`config.mk`:
```
export PLATFORM = asap7
export DESIGN_NAME = edge_output_streamer
export DESIGN_NICKNAME = d
export VERILOG_FILES = /design/src/rtl/edge_output_streamer.sv
export SDC_FILE = /design/constraint.sdc
export NUM_CORES = 1
export LEC_CHECK = 0
export BUFFER_PORTS_ARGS = -buffer_cell BUFx2_ASAP7_75t_R
export CAP_MARGIN = 25
export CORE_ASPECT_RATIO = 1.25
export CORE_UTILIZATION = 30
export CORNER = BC
export CTS_CLUSTER_DIAMETER = 50
export DETAILED_ROUTE_END_ITERATION = 10
export PLACE_DENSITY = 0.47
export SLEW_MARGIN = 20
export SYNTH_ARGS = -nofsm -noshare
export SYNTH_HDL_FRONTEND = slang
export SYNTH_SLANG_ARGS = --single-unit
```
`constraint.sdc`:
```
# times in ps, capacitances in fF
create_clock -name clk_i -period 398 [get_ports clk_i]
set_input_delay 39.8 -clock clk_i [delete_from_list [all_inputs] [get_ports clk_i]]
set_output_delay 39.8 -clock clk_i [all_outputs]
set_load 3 [all_outputs]
```
`src/rtl/edge_output_streamer.sv`:
```
// Streams one image of gradient results from the gradient memory out as an Avalon-ST packet.
// A 2-entry prefetch FIFO keeps one beat per cycle flowing with a single-cycle memory read latency.
module edge_output_streamer #(
  parameter int DATA_W    = 8,
  parameter int ADDR_W    = 12,
  parameter int PIX_COUNT = 3844
) (
  input  logic              clk_i,
  input  logic              rst_i,
  input  logic              dataAvailable_i,
  output logic              memGrd_o,
  output logic [ADDR_W-1:0] memGaddr_o,
  input  logic [DATA_W-1:0] memGrdData_i,
  output logic              src_valid_o,
  input  logic              src_ready_i,
  output logic [DATA_W-1:0] src_data_o,
  output logic              src_sop_o,
  output logic              src_eop_o,
  output logic              outputSent_o,
  output logic              busy_o
);

  localparam int CNT_W = ADDR_W + 1;
  localparam logic [CNT_W-1:0] TOTAL = CNT_W'(PIX_COUNT);
  localparam logic [CNT_W-1:0] LAST  = CNT_W'(PIX_COUNT - 1);

  typedef enum logic [1:0] {IDLE, STREAM, DONE} state_t;

  state_t            state_q, state_d;
  logic              dav_q, armed_q;
  logic [CNT_W-1:0]  rd_cnt_q, rd_cnt_d;
  logic              infl_q, infl_d;
  logic              infl_sop_q, infl_sop_d;
  logic              infl_eop_q, infl_eop_d;
  logic [DATA_W-1:0] fdata_q [2];
  logic [DATA_W-1:0] fdata_d [2];
  logic [1:0]        fsop_q, fsop_d;
  logic [1:0]        feop_q, feop_d;
  logic              wr_ptr_q, wr_ptr_d;
  logic              rd_ptr_q, rd_ptr_d;
  logic [1:0]        occ_q, occ_d;

  logic       rise;
  logic       pop;
  logic       push;
  logic       issue;
  logic [2:0] pend;

  // armed_q blocks a level that is already high when reset releases from counting as a rise
  assign rise = dataAvailable_i & ~dav_q & armed_q;

  always_comb begin
    state_d    = state_q;
    rd_cnt_d   = rd_cnt_q;
    infl_d     = 1'b0;
    infl_sop_d = infl_sop_q;
    infl_eop_d = infl_eop_q;
    fdata_d    = fdata_q;
    fsop_d     = fsop_q;
    feop_d     = feop_q;
    wr_ptr_d   = wr_ptr_q;
    rd_ptr_d   = rd_ptr_q;

    src_valid_o = (occ_q != 2'd0);
    pop         = src_valid_o & src_ready_i;
    push        = infl_q;
    pend        = {1'b0, occ_q} + {2'b00, infl_q} - {2'b00, pop};
    issue       = (state_q == STREAM) && (rd_cnt_q < TOTAL) && (pend < 3'd2);

    if (issue) begin
      rd_cnt_d   = rd_cnt_q + 1'b1;
      infl_d     = 1'b1;
      infl_sop_d = (rd_cnt_q == '0);
      infl_eop_d = (rd_cnt_q == LAST);
    end
    if (push) begin
      fdata_d[wr_ptr_q] = memGrdData_i;
      fsop_d[wr_ptr_q]  = infl_sop_q;
      feop_d[wr_ptr_q]  = infl_eop_q;
      wr_ptr_d          = ~wr_ptr_q;
    end
    if (pop) begin
      rd_ptr_d = ~rd_ptr_q;
    end
    occ_d = occ_q + 2'(push) - 2'(pop);

    unique case (state_q)
      IDLE: begin
        if (rise) begin
          state_d  = STREAM;
          rd_cnt_d = '0;
          occ_d    = '0;
          wr_ptr_d = 1'b0;
          rd_ptr_d = 1'b0;
        end
      end
      STREAM: begin
        if (pop && feop_q[rd_ptr_q]) begin
          state_d = DONE;
        end
      end
      DONE: begin
        state_d  = IDLE;
        rd_cnt_d = '0;
      end
      default: state_d = IDLE;
    endcase
  end

  always_ff @(posedge clk_i) begin
    if (!rst_i) begin
      state_q    <= IDLE;
      dav_q      <= 1'b0;
      armed_q    <= 1'b0;
      rd_cnt_q   <= '0;
      infl_q     <= 1'b0;
      infl_sop_q <= 1'b0;
      infl_eop_q <= 1'b0;
      fdata_q[0] <= '0;
      fdata_q[1] <= '0;
      fsop_q     <= '0;
      feop_q     <= '0;
      wr_ptr_q   <= 1'b0;
      rd_ptr_q   <= 1'b0;
      occ_q      <= '0;
    end else begin
      state_q    <= state_d;
      dav_q      <= dataAvailable_i;
      armed_q    <= armed_q | ~dataAvailable_i;
      rd_cnt_q   <= rd_cnt_d;
      infl_q     <= infl_d;
      infl_sop_q <= infl_sop_d;
      infl_eop_q <= infl_eop_d;
      fdata_q    <= fdata_d;
      fsop_q     <= fsop_d;
      feop_q     <= feop_d;
      wr_ptr_q   <= wr_ptr_d;
      rd_ptr_q   <= rd_ptr_d;
      occ_q      <= occ_d;
    end
  end

  assign memGrd_o     = issue;
  assign memGaddr_o   = rd_cnt_q[ADDR_W-1:0];
  assign src_data_o   = src_valid_o ? fdata_q[rd_ptr_q] : '0;
  assign src_sop_o    = src_valid_o & fsop_q[rd_ptr_q];
  assign src_eop_o    = src_valid_o & feop_q[rd_ptr_q];
  assign outputSent_o = (state_q == DONE);
  assign busy_o       = (state_q != IDLE);

endmodule
```
Word-level counts from Yosys, hierarchy flattened. Cells that the tools add are included.

Bits in registers: 44. Bits of input ports: 12. Output and inout port bits: 26. Logic and storage cells: 84.

Add/sub/neg operators: 5. $lt $le $gt $ge: 8. Eq/ne operators: 5. Multiplexer cells: 30. Bitwise gates (word level): 12. Reduce and logical (&&, ||, !) cells: 10.

Operators by type and width (count): $mux W8 (5); $mux W13 (2); $pmux W13 S2 (1); $bwmux W16 (1); $add A13 B1 Y13 const B (1); $eq A13 B12 Y1 const B (1); $logic_not A13 Y1 (1); $lt A13 B12 Y1 const B (1); $mux W1 (12); $demux W8 S1 (1); $mux W2 (4); $and A1 B1 Y1 (5); $logic_and A1 B1 Y1 (5); $bwmux W2 (2); $ge A2 B2 Y1 const B (2); $lt A1 B2 Y1 const B (2); $not A1 Y1 (4); $not A1 Y2 (2); $pmux W2 S2 (1); $reduce_bool A2 Y1 (2); $add A2 B1 Y3 (1); $lt A3 B2 Y1 const B (1); $sub A3 B1 Y3 (1); $add A2 B1 Y2 (1); 11 further kinds (11).

Logic depth before layout (Yosys ltp). Gate-level depths: netlist of the first run.

Word-level depth: 8. Mapped depth: 7. Mapped depth without buffers: 6.

Worst setup path before layout of the first run. Ideal clock, no wire load.

Kind: flip-flop to flip-flop. From: register rd_cnt_q[0]. To: register rd_cnt_q[11]. Setup time: 14.6 ps. Data arrival time: 196.0 ps. Required time: 383.4 ps. Path slack: 187.4 ps. Stages on the path, launching flop included: 7. Path buffers: 1. Clock period less this slack: 210.6 ps. Cells stage by stage: DFFHQNx1 -> OR5x1 -> OR3x1 -> OR5x1 -> BUFx6f -> OR3x1 -> AOI21x1.

Longest elaborated chain between the ends: 6. Elaborated cells on any way between the ends: 7. Classes of those cells: add/sub (1); order compare (1); mux (3); reduce/logical (2).

RTL lines: start: declaration (line 31) `logic [CNT_W-1:0] rd_cnt_q, rd_cnt_d;`; start signal: assignment (line 130) `rd_cnt_q <= rd_cnt_d;`; $lt A13 B12 Y1 (line 68) `issue = (state_q == STREAM) && (rd_cnt_q < TOTAL) && (pend < 3'd2);`; $logic_and A1 B1 Y1 (2 in a row) (line 68); $mux W13 (*) (line 70) `if (issue) begin`; $mux W13 (line 89) `if (rise) begin`; $pmux W13 S2 (*) (line 87) `unique case (state_q)`.

Every way passes the cells marked *; elsewhere a longest branch is shown, timed or not. A chain may end at the register's enable or synchronous reset.

Worst setup path in the final report of the first run.
From: register state_q[1]. To: output port memGrd_o.

Longest elaborated chain between the ends: 3.

RTL lines: start: declaration (line 29) `state_t state_q, state_d;`; start signal: assignment (line 127) `state_q <= state_d;`; $eq A2 B1 Y1 (line 68); $logic_and A1 B1 Y1 (2 in a row) (line 68); end: declaration (line 11) `output logic memGrd_o,`.

No other way between the ends.

==> impl_metrics.csv, run 1 <==
group,metric,value,unit
cts,cts.sinks,44,
worst_setup_path,critPathRequiredTime,358,ps
power,peakVddDrop,2.16,mV
synthesis,yosysTopAreaCellShare,41.9,%
synthesis,synth_comb_area_leader,"simple AND/OR/NAND/NOR gates",
synthesis,ys_seq_area_share,41.9,%
grt,grt_pass1_wl,872,um
timing,fmax,3600,MHz
final_layout,finalInstanceArea,34.9,um^2
synthesis,yosys.area.top_type,"DFFHQNx1",
floorplanning,die_area,147,um^2
placed_design,gp_congestion,0.506,
final_layout,areaGrowthSynthToFinish,14.0,%
floorplanning,fp-row-count,41,
synthesis,syn_avg_cell_area,0.127,um^2
worst_setup_path,crit_path_start_kind,"flop",
synthesis,synth_xor_area_share,2.67,%
final_layout,fin_nets,273,
cts,cts_buffer_depth,2,
placed_design,place_area,33.8,um^2
drt,num_vias,2015,
worst_setup_path,crit_fanout,11,
floorplanning,ios,38,
placed_design,post-dp-hpwl,393,um
cts,cts_resized,0,
synthesis,postSynthCellCount,242,
cts,clkTransAtPathRegs,19,ps
synthesis,ys_types,28,
cts,cts-htree-levels,2,
timing,relSlewSlack,58.5,%
flow_run,maxCapViolations,0,
status,outcome,"finished, final reports clean",
worst_setup_path,reg2reg_slack,171,ps
grt,busiest_layer,"M3",
final_layout,antenna_cells,0,
cts,cts_hold_buf,0,
drt,wire_per_inst,1.62,um
synthesis,ys.flop_type,"DFFHQNx1",
synthesis,netlist_area,30.6,um^2
cts,cts_root_buf,"BUFx4",
floorplanning,chipWidth,11.0,um
power,powerDensity,9370,nW/um^2
timing,holdWs,4.32,ps
worst_setup_path,cp.buffers_inverters,3,
grt,grt_usage,4.70,%
min_path,hold_path.class,"in2reg",
synthesis,ys_top_cells_by_area,"DFFHQNx1 42%, OA211x2 13%, NAND2x1 10%",
drt,drt_drc_violations_left,0,
timing,fin_crit_sh,69.8,%
cts,cts-buffers-inserted,5,
floorplanning,core,99.2,um^2
synthesis,yosys_warnings,1,
worst_setup_path,path_class,"reg2out",
grt,use_m2,9.25,%
final_layout,nFillCells,516,
drt,drt_iter0_drc,25,
synthesis,synth_commonest_cells,"44 x DFFHQNx1, 36 x NAND2x1, 34 x OA211x2",
grt,grt_overflow_total,0,
grt,grtUsagem4,2.24,%
cts,clk_latency,43,ps
placed_design,port_buffers,37,
timing,setup_tns,0,ps
timing,tightest_slew,133,ps
cts,cts_setup_buffers,0,
power,p_leak,22.0,nW
synthesis,synth-compound-area-share,20.8,%
worst_setup_path,crit_chain,"INVx1, OR3x4, OR3x1, INVx2, BUFx2",
timing,setup_viol,0,
synthesis,postSynthNetCount,254,
worst_setup_path,cp_slowest_stage_delay,47,ps
worst_setup_path,critPathArrivalTime,238,ps
floorplanning,initial_utilization,30.9,%
final_layout,drive_gt1_share,42.4,%
cts,tritoncts,"done",
timing,slew_viol_final,0,
timing,hold_viol,0,
synthesis,synthMostInstantiatedCell,"DFFHQNx1",
power,power,0.000327,W
timing,rsz0062_at_grt,"false",
drt,finalWirelength,556,um
grt,m3_usage,9.64,%
worst_setup_path,critPathSlowestCell,"DFFHQNx1",
drt,viasPerCell,5.86,
synthesis,synthAdderAreaFrac,0,%
synthesis,ys_ff_latch,44,
synthesis,async_flop_share,0,%
synthesis,synthSimpleGateAreaFrac,24.0,%
grt,grt_max_degree,29,
floorplanning,die-height,13.3,um
drt,dr.pass1.iters,2,
worst_setup_path,end_kind,"primary output",
timing,fin_skew,2.33,ps
worst_setup_path,path_delay_family,"simple AND/OR/NAND/NOR gates",
grt,grt_pass1_vias,1906,
timing,min_period,278,ps
drt,ant_nets,0,
flip-flops by register name, indices dropped and copies added, names as in the netlist:
signal / flops
dav_q: 1
state_q: 2
armed_q: 1
occ_q: 2
fdata_q: 16
infl_sop_q: 1
infl_q: 1
rd_ptr_q: 1
wr_ptr_q: 1
fsop_q: 2
rd_cnt_q: 13
feop_q: 2
infl_eop_q: 1
logic make-up (layout without fill, tap and decap cells):
group	Yosys count	count (layout)
buf+inv	56	76
xor+xnor	5	5
flops	44	44
compound gates	56	56
simple gates	81	81
final timing paths:
check                                              from                 endpoint  depth (start not counted)
worst max-delay path            state_q[1]$_SDFFE_PN0P_                 memGrd_o                          5
worst min-delay path                    dataAvailable_i       armed_q$_SDFF_PN0_                          2
worst max register to register  state_q[1]$_SDFFE_PN0P_  infl_sop_q$_SDFFE_PN0P_                          6
worst min register to register       armed_q$_SDFF_PN0_       armed_q$_SDFF_PN0_                          1
cell type report:
cell class / count / area (um^2) / share of cell area, %
multi-input cells: 142 / 14.5 / 41.6
repair buffers: 37 / 2.70 / 7.72
flip-flops and latches: 44 / 12.8 / 36.7
well taps: 82 / 2.39 / 6.85
inverters: 31 / 1.37 / 3.92
clock buffers: 8 / 1.09 / 3.13
through the flow:
stage          std cells  setup WS, ps  util (%)
3_5_place_dp         336           168      34.1
6_report             344           120      35.2
2_1_floorplan        242           187         -
4_1_cts              344           120      35.2
5_1_grt              344           109      35.2
3_3_place_gp         336           171      34.1
routing by layer:
layer | vias to the layer above | routed length [um]
M6 | 0 | 0
M3 | 73 | 276
M4 | 23 | 41
M7 | - | 0
M2 | 1089 | 216
M5 | 0 | 22
M1 | 830 | -
power breakdown:
| group | switching, W | internal, W | leakage (nW) |
|---|---|---|---|
| logic | 0.0000131 | 0.0000127 | 13.9 |
| clock network | 0.0000565 | 0.0000700 | 0.924 |
| registers | 0.00000416 | 0.000171 | 7.23 |
| total | 0.0000738 | 0.000254 | 22.0 |
cell usage in the layout, fill, tap and decap left out, types with 2 or more instances in the layout:
cell type	Yosys	routed
XNOR2x2	3	3
BUFx2	24	37
AO21x1	5	5
NAND2x1	36	36
OR4x1	2	2
OA21x2	6	6
OR3x1	6	6
OA211x2	34	34
NOR2x1	5	5
AOI21x1	4	4
OAI21x1	6	6
BUFx12	0	2
OR5x1	2	2
DFFHQNx1	44	44
BUFx4	0	5
INVx1	30	30
AND3x1	5	5
OR2x2	2	2
AND4x1	3	3
AND2x2	15	15
No activity file was read; power rests on OpenSTA's default activity.
==> run 2: changes to the inputs <==
--- a/config.mk
+++ b/config.mk
@@ -5,6 +5,7 @@
 export SDC_FILE = /design/constraint.sdc
 export NUM_CORES = 1
 export LEC_CHECK = 0
+export ABC_AREA = 1
 export BUFFER_PORTS_ARGS = -buffer_cell BUFx2_ASAP7_75t_R
 export CAP_MARGIN = 25
 export CORE_ASPECT_RATIO = 1.25
==> constraint.sdc (replaced) <==
# times in ps, capacitances in fF
create_clock -name clk_i -period 270 [get_ports clk_i]
set_input_delay 27 -clock clk_i [delete_from_list [all_inputs] [get_ports clk_i]]
set_output_delay 27 -clock clk_i [all_outputs]
set_load 3 [all_outputs]
==> impl_metrics.csv, run 2 <==
group,metric,value,unit
status,outcome,"finished, final reports clean",
final_layout,final_cell_mix,"43 x DFFHQNx1, 39 x NAND2x1, 39 x BUFx2, 28 x INVx1, 20 x OA211x2",
final_layout,largest_reg_flops,16,
cts,cts_buffer_depth,2,
grt,grt_pass1_wl,984,um
timing,tightest_slew,134,ps
cts,clkTransAtPathRegs,20,ps
min_path,min_from,"memGrdData_i[7]",
drt,num_vias,2160,
cts,cts_root_buf,"BUFx4",
placed_design,gp_congestion,0.522,
cts,cts-htree-levels,2,
worst_setup_path,rr_worst_depth,9,
grt,grt_usage,5.12,%
drt,dr.pass1.iters,3,
synthesis,yosys_warnings,1,
power,peakVddDrop,3.38,mV
timing,relSlewSlack,58.0,%
drt,drt_iter0_drc,39,
power,p_leak,21.7,nW
min_path,hold_end,"fdata_q[15]$_SDFFE_PN0P_",
worst_setup_path,critPathArrivalTime,232,ps
synthesis,ys_ff_latch,44,
synthesis,ys.flop_type,"DFFHQNx1",
synthesis,synth_commonest_cells,"44 x DFFHQNx1, 39 x NAND2x1, 28 x INVx1",
worst_setup_path,crit_path_start_kind,"flop",
grt,grt_overflow_total,0,
timing,min_period,259,ps
flow_run,maxCapViolations,0,
timing,fin_skew,3.64,ps
floorplanning,chipWidth,11.3,um
final_layout,fin_nets,296,
worst_setup_path,rr_startpoint,"rd_cnt_q[8]$_SDFF_PN0_",
worst_setup_path,reg2reg_slack,58,ps
worst_setup_path,end_kind,"primary output",
floorplanning,initial_utilization,31.0,%
final_layout,largest_registers,"fdata_q: 16 flops, rd_cnt_q: 13 flops",
synthesis,ys_types,26,
final_layout,nFillCells,535,
grt,grt_pass1_vias,2124,
floorplanning,die-height,13.6,um
timing,holdWs,4.42,ps
drt,wire_per_inst,1.67,um
timing,fmax,3870,MHz
synthesis,async_flop_share,0,%
timing,rsz0062_at_grt,"false",
placed_design,post-dp-hpwl,457,um
final_layout,largest_register,"fdata_q",
cts,clk_latency,43,ps
final_layout,areaGrowthSynthToFinish,13.5,%
worst_setup_path,critPathRequiredTime,243,ps
timing,setup_viol,0,
floorplanning,ios,38,
final_layout,post-route-util,35.2,%
cts,tritoncts,"done",
floorplanning,core,105,um^2
synthesis,postSynthCellCount,258,
floorplanning,fp-row-count,42,
timing,setup_tns,0,ps
synthesis,postSynthNetCount,270,
synthesis,yosys.area.top_type,"DFFHQNx1",
worst_setup_path,crit_fanout,12,
grt,grt_max_degree,26,
timing,hold_viol,0,
worst_setup_path,r2r_end,"rd_cnt_q[6]$_SDFF_PN0_",
drt,ant_nets,0,
placed_design,port_buffers,37,
synthesis,ys_seq_area_share,39.5,%
power,powerDensity,11400,nW/um^2
synthesis,netlist_area,32.5,um^2
floorplanning,die_area,154,um^2
final_layout,multi_input_area,16.5,um^2
final_layout,antenna_cells,0,
cts,cts.sinks,44,
synthesis,syn_avg_cell_area,0.126,um^2
drt,viasPerCell,5.89,
timing,fin_crit_sh,95.8,%
worst_setup_path,path_class,"reg2out",
drt,finalWirelength,614,um
min_path,hold_path.class,"in2reg",
timing,slew_viol_final,0,
synthesis,synthMostInstantiatedCell,"DFFHQNx1",
final_layout,layout_commonest_cell,"DFFHQNx1",
drt,drt_drc_violations_left,0,
final_layout,drive_gt1_share,32.9,%
final_layout,regArea,12.8,um^2
synthesis,yosysTopAreaCellShare,39.5,%
min_path,min_path_cells,2,
synthesis,ys_top_cells_by_area,"DFFHQNx1 40%, NAND2x1 11%, OA211x2 7.2%",
cts,cts-buffers-inserted,5,
-- run 2: cell types whose count changed after synthesis, moves of 4 or more --
cell / delta
OA211x2: -14
OR3x1: -4
NAND3x1: +6
NOR2x2: +4
NOR2x1: +11
AO21x1: +12
AND3x1: +4
AND2x2: -7
BUFx2: -4
AOI21x1: +14
-- run 2: logic make-up after synthesis --
| kind of cell | after synthesis | share of synthesized area, % |
|---|---|---|
| buffers and inverters | 53 | 9.57 |
| XOR/XNOR | 1 | 0.494 |
| AND/OR/NAND/NOR | 93 | 27.9 |
| flip-flops | 44 | 39.5 |
| AO/OA/AOI/OAI | 67 | 22.5 |
-- run 2: timing repair --
item	4_1_cts	5_1_grt
setup endpoints to repair	0	1
hold endpoints to repair	2	0
setup buffers	0	0
gates resized for setup	0	1
hold buffers	2	0
-- run 2: cell type report --
class | instances | area share [%]
multi-input combinational | 161 | 44.9
sequential | 44 | 34.9
timing repair buffer | 41 | 8.19
tap | 84 | 6.65
inverter | 31 | 3.84
clock buffer | 5 | 1.39
clock inverter | 1 | 0.198
-- run 2: worst max-delay path, stage by stage (launching register included) --
cell and delay, ps:
DFFHQNx2 54, NOR2x2 17, NAND2x1 12, NOR2x1 12, AOI21x1 22, NAND2x2 29, INVx3 18, BUFx2 20
-- run 2: routing by layer --
layer	global-route usage (%)	share of wire (%)	wire length [um]	vias up
M7	0	0	0	-
M6	0	0	0	0
M5	1.40	3.1	19	0
M4	1.81	7.5	46	20
M3	10.9	51	312	102
M2	10.6	38	236	1152
M1	-	-	-	886
-- run 2: through the flow --
| step | instances | power (W) | area (um^2) | setup slack (ps) |
|---|---|---|---|---|
| detailed placement | 359 | 0.000305 | 36.1 | 53.1 |
| CTS | 367 | 0.000425 | 36.8 | 7.04 |
| finish | 367 | 0.000420 | 36.8 | 11.5 |
| global route | 367 | 0.000433 | 36.8 | 2.76 |
| global placement | 359 | 0.000305 | 36.1 | 56.3 |
| floorplan | 258 | 0.000296 | 32.5 | 77.5 |
-- run 2: how the worst max path moves through the flow --
| stage | startpoint | to | slack [ps] | cells after the start |
|---|---|---|---|---|
| detailed placement | rd_cnt_q[8]$_SDFF_PN0_ | rd_cnt_q[6]$_SDFF_PN0_ | 53 | 9 |
| finish | rd_cnt_q[8]$_SDFF_PN0_ | memGrd_o | 11 | 7 |
| global placement | rd_cnt_q[8]$_SDFF_PN0_ | rd_cnt_q[6]$_SDFF_PN0_ | 56 | 9 |
| floorplan | rd_cnt_q[8]$_SDFF_PN0_ | rd_cnt_q[1]$_SDFF_PN0_ | 77 | 9 |
| global route | rd_cnt_q[9]$_SDFF_PN0_ | memGrd_o | 3 | 7 |
| CTS | rd_cnt_q[8]$_SDFF_PN0_ | memGrd_o | 7 | 7 |
-- run 2: where the power goes --
part	internal [W]	switching (W)
sequential	0.000252	0.00000468
clock	0.0000468	0.0000773
combinational	0.0000168	0.0000227
==> run 3: changes to the inputs <==
--- a/config.mk
+++ b/config.mk
@@ -6,14 +6,14 @@
 export NUM_CORES = 1
 export LEC_CHECK = 0
 export ABC_AREA = 1
-export BUFFER_PORTS_ARGS = -buffer_cell BUFx2_ASAP7_75t_R
 export CAP_MARGIN = 25
 export CORE_ASPECT_RATIO = 1.25
 export CORE_UTILIZATION = 30
 export CORNER = BC
 export CTS_CLUSTER_DIAMETER = 50
 export DETAILED_ROUTE_END_ITERATION = 10
-export PLACE_DENSITY = 0.47
+export DONT_BUFFER_PORTS = 1
+export PLACE_DENSITY = 0.44
 export SLEW_MARGIN = 20
 export SYNTH_ARGS = -nofsm -noshare
 export SYNTH_HDL_FRONTEND = slang
==> impl_metrics.csv, run 3 (same netlist as run 2, synthesis figures left out) <==
group,metric,value,unit
worst_setup_path,crit_path_start_kind,"flop",
worst_setup_path,critPathSlowestCell,"DFFHQNx1",
power,powerDensity,12800,nW/um^2
timing,slew_viol_final,0,
worst_setup_path,crit_chain,"NOR2x2, NAND2x1, NOR2x1, AOI21x1, NAND2x2, INVx3",
drt,num_vias,2038,
power,comb_power_share,8.3,%
timing,tightest_slew,133,ps
flow_run,maxCapViolations,0,
worst_setup_path,cp_num_cells,6,
final_layout,areaGrowthSynthToFinish,8.72,%
cts,cts_resized,0,
placed_design,post-place-ws,48.3,ps
floorplanning,initial_utilization,31.0,%
cts,cts_buffer_depth,2,
floorplanning,ios,38,
power,peakVddDrop,3.74,mV
status,outcome,"finished, final reports clean",
placed_design,port_buffers,0,
final_layout,layout_commonest_cell,"DFFHQNx1",
drt,wire_per_inst,1.81,um
worst_setup_path,rr_worst_depth,9,
power,internal-power,0.000343,W
drt,m3WireLength,315,um
drt,viasPerCell,5.92,
power,switching_power,0.000109,W
power,pwr-share-seq,56.6,%
power,p_clk_share,35.1,%
cts,cts-htree-levels,2,
min_path,hold_path.class,"in2reg",
placed_design,gp_congestion,0.523,
timing,setup_viol,0,
timing,rsz0062_at_grt,"false",
worst_setup_path,cp_slowest_stage_delay,56,ps
grt,grt_pass1_vias,1962,
timing,fmax,4050,MHz
timing,layout_setup_ws,23.0,ps
final_layout,largest_registers,"fdata_q: 16 flops, rd_cnt_q: 13 flops",
floorplanning,core,105,um^2
drt,dr.pass1.iters,2,
cts,cts.sinks,44,
final_layout,antenna_cells,0,
final_layout,final_cell_mix,"44 x DFFHQNx1, 39 x NAND2x1, 28 x INVx1, 20 x OA211x2, 18 x AOI21x1",
drt,drt_iter0_drc,34,
drt,drt-m2-wl,234,um
cts,tritoncts,"done",
timing,fin_crit_sh,91.5,%
power,power,0.000452,W
drt,highest_layer,"M5",
final_layout,fin_nets,271,
floorplanning,die-height,13.6,um
grt,grt_overflow_total,0,
grt,grt_pass1_wl,966,um
power,p_leak,20.2,nW
drt,dr_wl_m4,46,um
grt,grt_max_degree,26,
timing,fin_skew,2.62,ps
timing,relSlewSlack,58.5,%
worst_setup_path,critPathArrivalTime,220,ps
worst_setup_path,critPathRequiredTime,243,ps
min_path,min_path_cells,3,
drt,drt_drc_violations_left,0,
drt,finalWirelength,622,um
cts,clkTransAtPathRegs,19,ps
cts,cts-buffers-inserted,5,
timing,hold_viol,0,
final_layout,largest_reg_flops,16,
floorplanning,die_area,154,um^2
worst_setup_path,path_class,"reg2out",
placed_design,post-dp-hpwl,449,um
final_layout,drive_gt1_share,26.5,%
worst_setup_path,crit_fanout,12,
floorplanning,chipWidth,11.3,um
grt,grt_usage,5.14,%
timing,holdWs,2.82,ps
worst_setup_path,end_kind,"primary output",
timing,min_period,247,ps
final_layout,nFillCells,522,
worst_setup_path,path_delay_family,"simple AND/OR/NAND/NOR gates",
worst_setup_path,cp.buffers_inverters,1,
timing,setup_tns,0,ps
final_layout,largest_register,"fdata_q",
drt,ant_nets,0,
floorplanning,fp-row-count,42,
power,switching_share,24.1,%
cts,clk_latency,43,ps
cts,cts_root_buf,"BUFx4",
[run 3: changes by cell type in the layout (fill, tap and decap cells not counted), sizes merged]
cell  delta
BUF     -23
[run 3: cell type report]
type | instances | area (um^2) | area share, %
Timing Repair Buffer | 16 | 1.18 | 3.35
Sequential cell | 44 | 12.8 | 36.4
Tap cell | 84 | 2.45 | 6.94
Multi-Input combinational cell | 161 | 16.5 | 46.8
Clock buffer | 7 | 0.816 | 2.31
Clock inverter | 1 | 0.0729 | 0.207
Inverter | 31 | 1.41 | 4.01
[run 3: per-layer routing]
| layer | up-vias | track usage [%] |
|---|---|---|
| M1 | 838 | - |
| M2 | 1103 | 9.83 |
| M3 | 74 | 11.0 |
| M4 | 23 | 2.21 |
| M5 | 0 | 1.84 |
| M6 | 0 | 0 |
| M7 | - | 0 |
[run 3: final timing paths]
| path | start | endpoint | slack [ps] |
|---|---|---|---|
| max | rd_cnt_q[8]$_SDFF_PN0_ | memGrd_o | 23 |
| min | dataAvailable_i | armed_q$_SDFF_PN0_ | 3 |
| max reg2reg | rd_cnt_q[8]$_SDFF_PN0_ | rd_cnt_q[6]$_SDFF_PN0_ | 49 |
| min reg2reg | rd_cnt_q[5]$_SDFF_PN0_ | rd_cnt_q[5]$_SDFF_PN0_ | 41 |
[run 3: through the flow]
stage / util (%) / instances / cell area (um^2)
finish: 33.7 / 344 / 35.3
global route: 33.7 / 344 / 35.3
CTS: 33.7 / 344 / 35.3
detailed placement: 31.8 / 321 / 33.3
global placement: 31.8 / 321 / 33.3
floorplan: - / 258 / 32.5
[run 3: repair_timing]
action / CTS / global route
endpoints found under the hold margin: 26 / 0
setup buffers: 0 / 0
hold buffers: 15 / 0
[run 3: worst reg2reg max path, stage delays in order (launching register included)]
cell	delay [ps]
DFFHQNx1	56
NOR2x2	20
NAND2x1	13
NOR2x1	12
AOI21x1	22
NAND2x2	29
INVx3	24
NAND2x2	12
AND2x2	18
NOR2x1	7
[run 3: power by group through the flow]
| stage | Combinational (W) | Sequential (W) | Clock [W] |
|---|---|---|---|
| finish | 0.0000376 | 0.000256 | 0.000159 |
| detailed placement | 0.0000308 | 0.000266 | 0 |
| global route | 0.0000398 | 0.000256 | 0.000170 |
| CTS | 0.0000382 | 0.000256 | 0.000163 |
| floorplan | 0.0000310 | 0.000265 | 0 |
| global placement | 0.0000307 | 0.000266 | 0 |
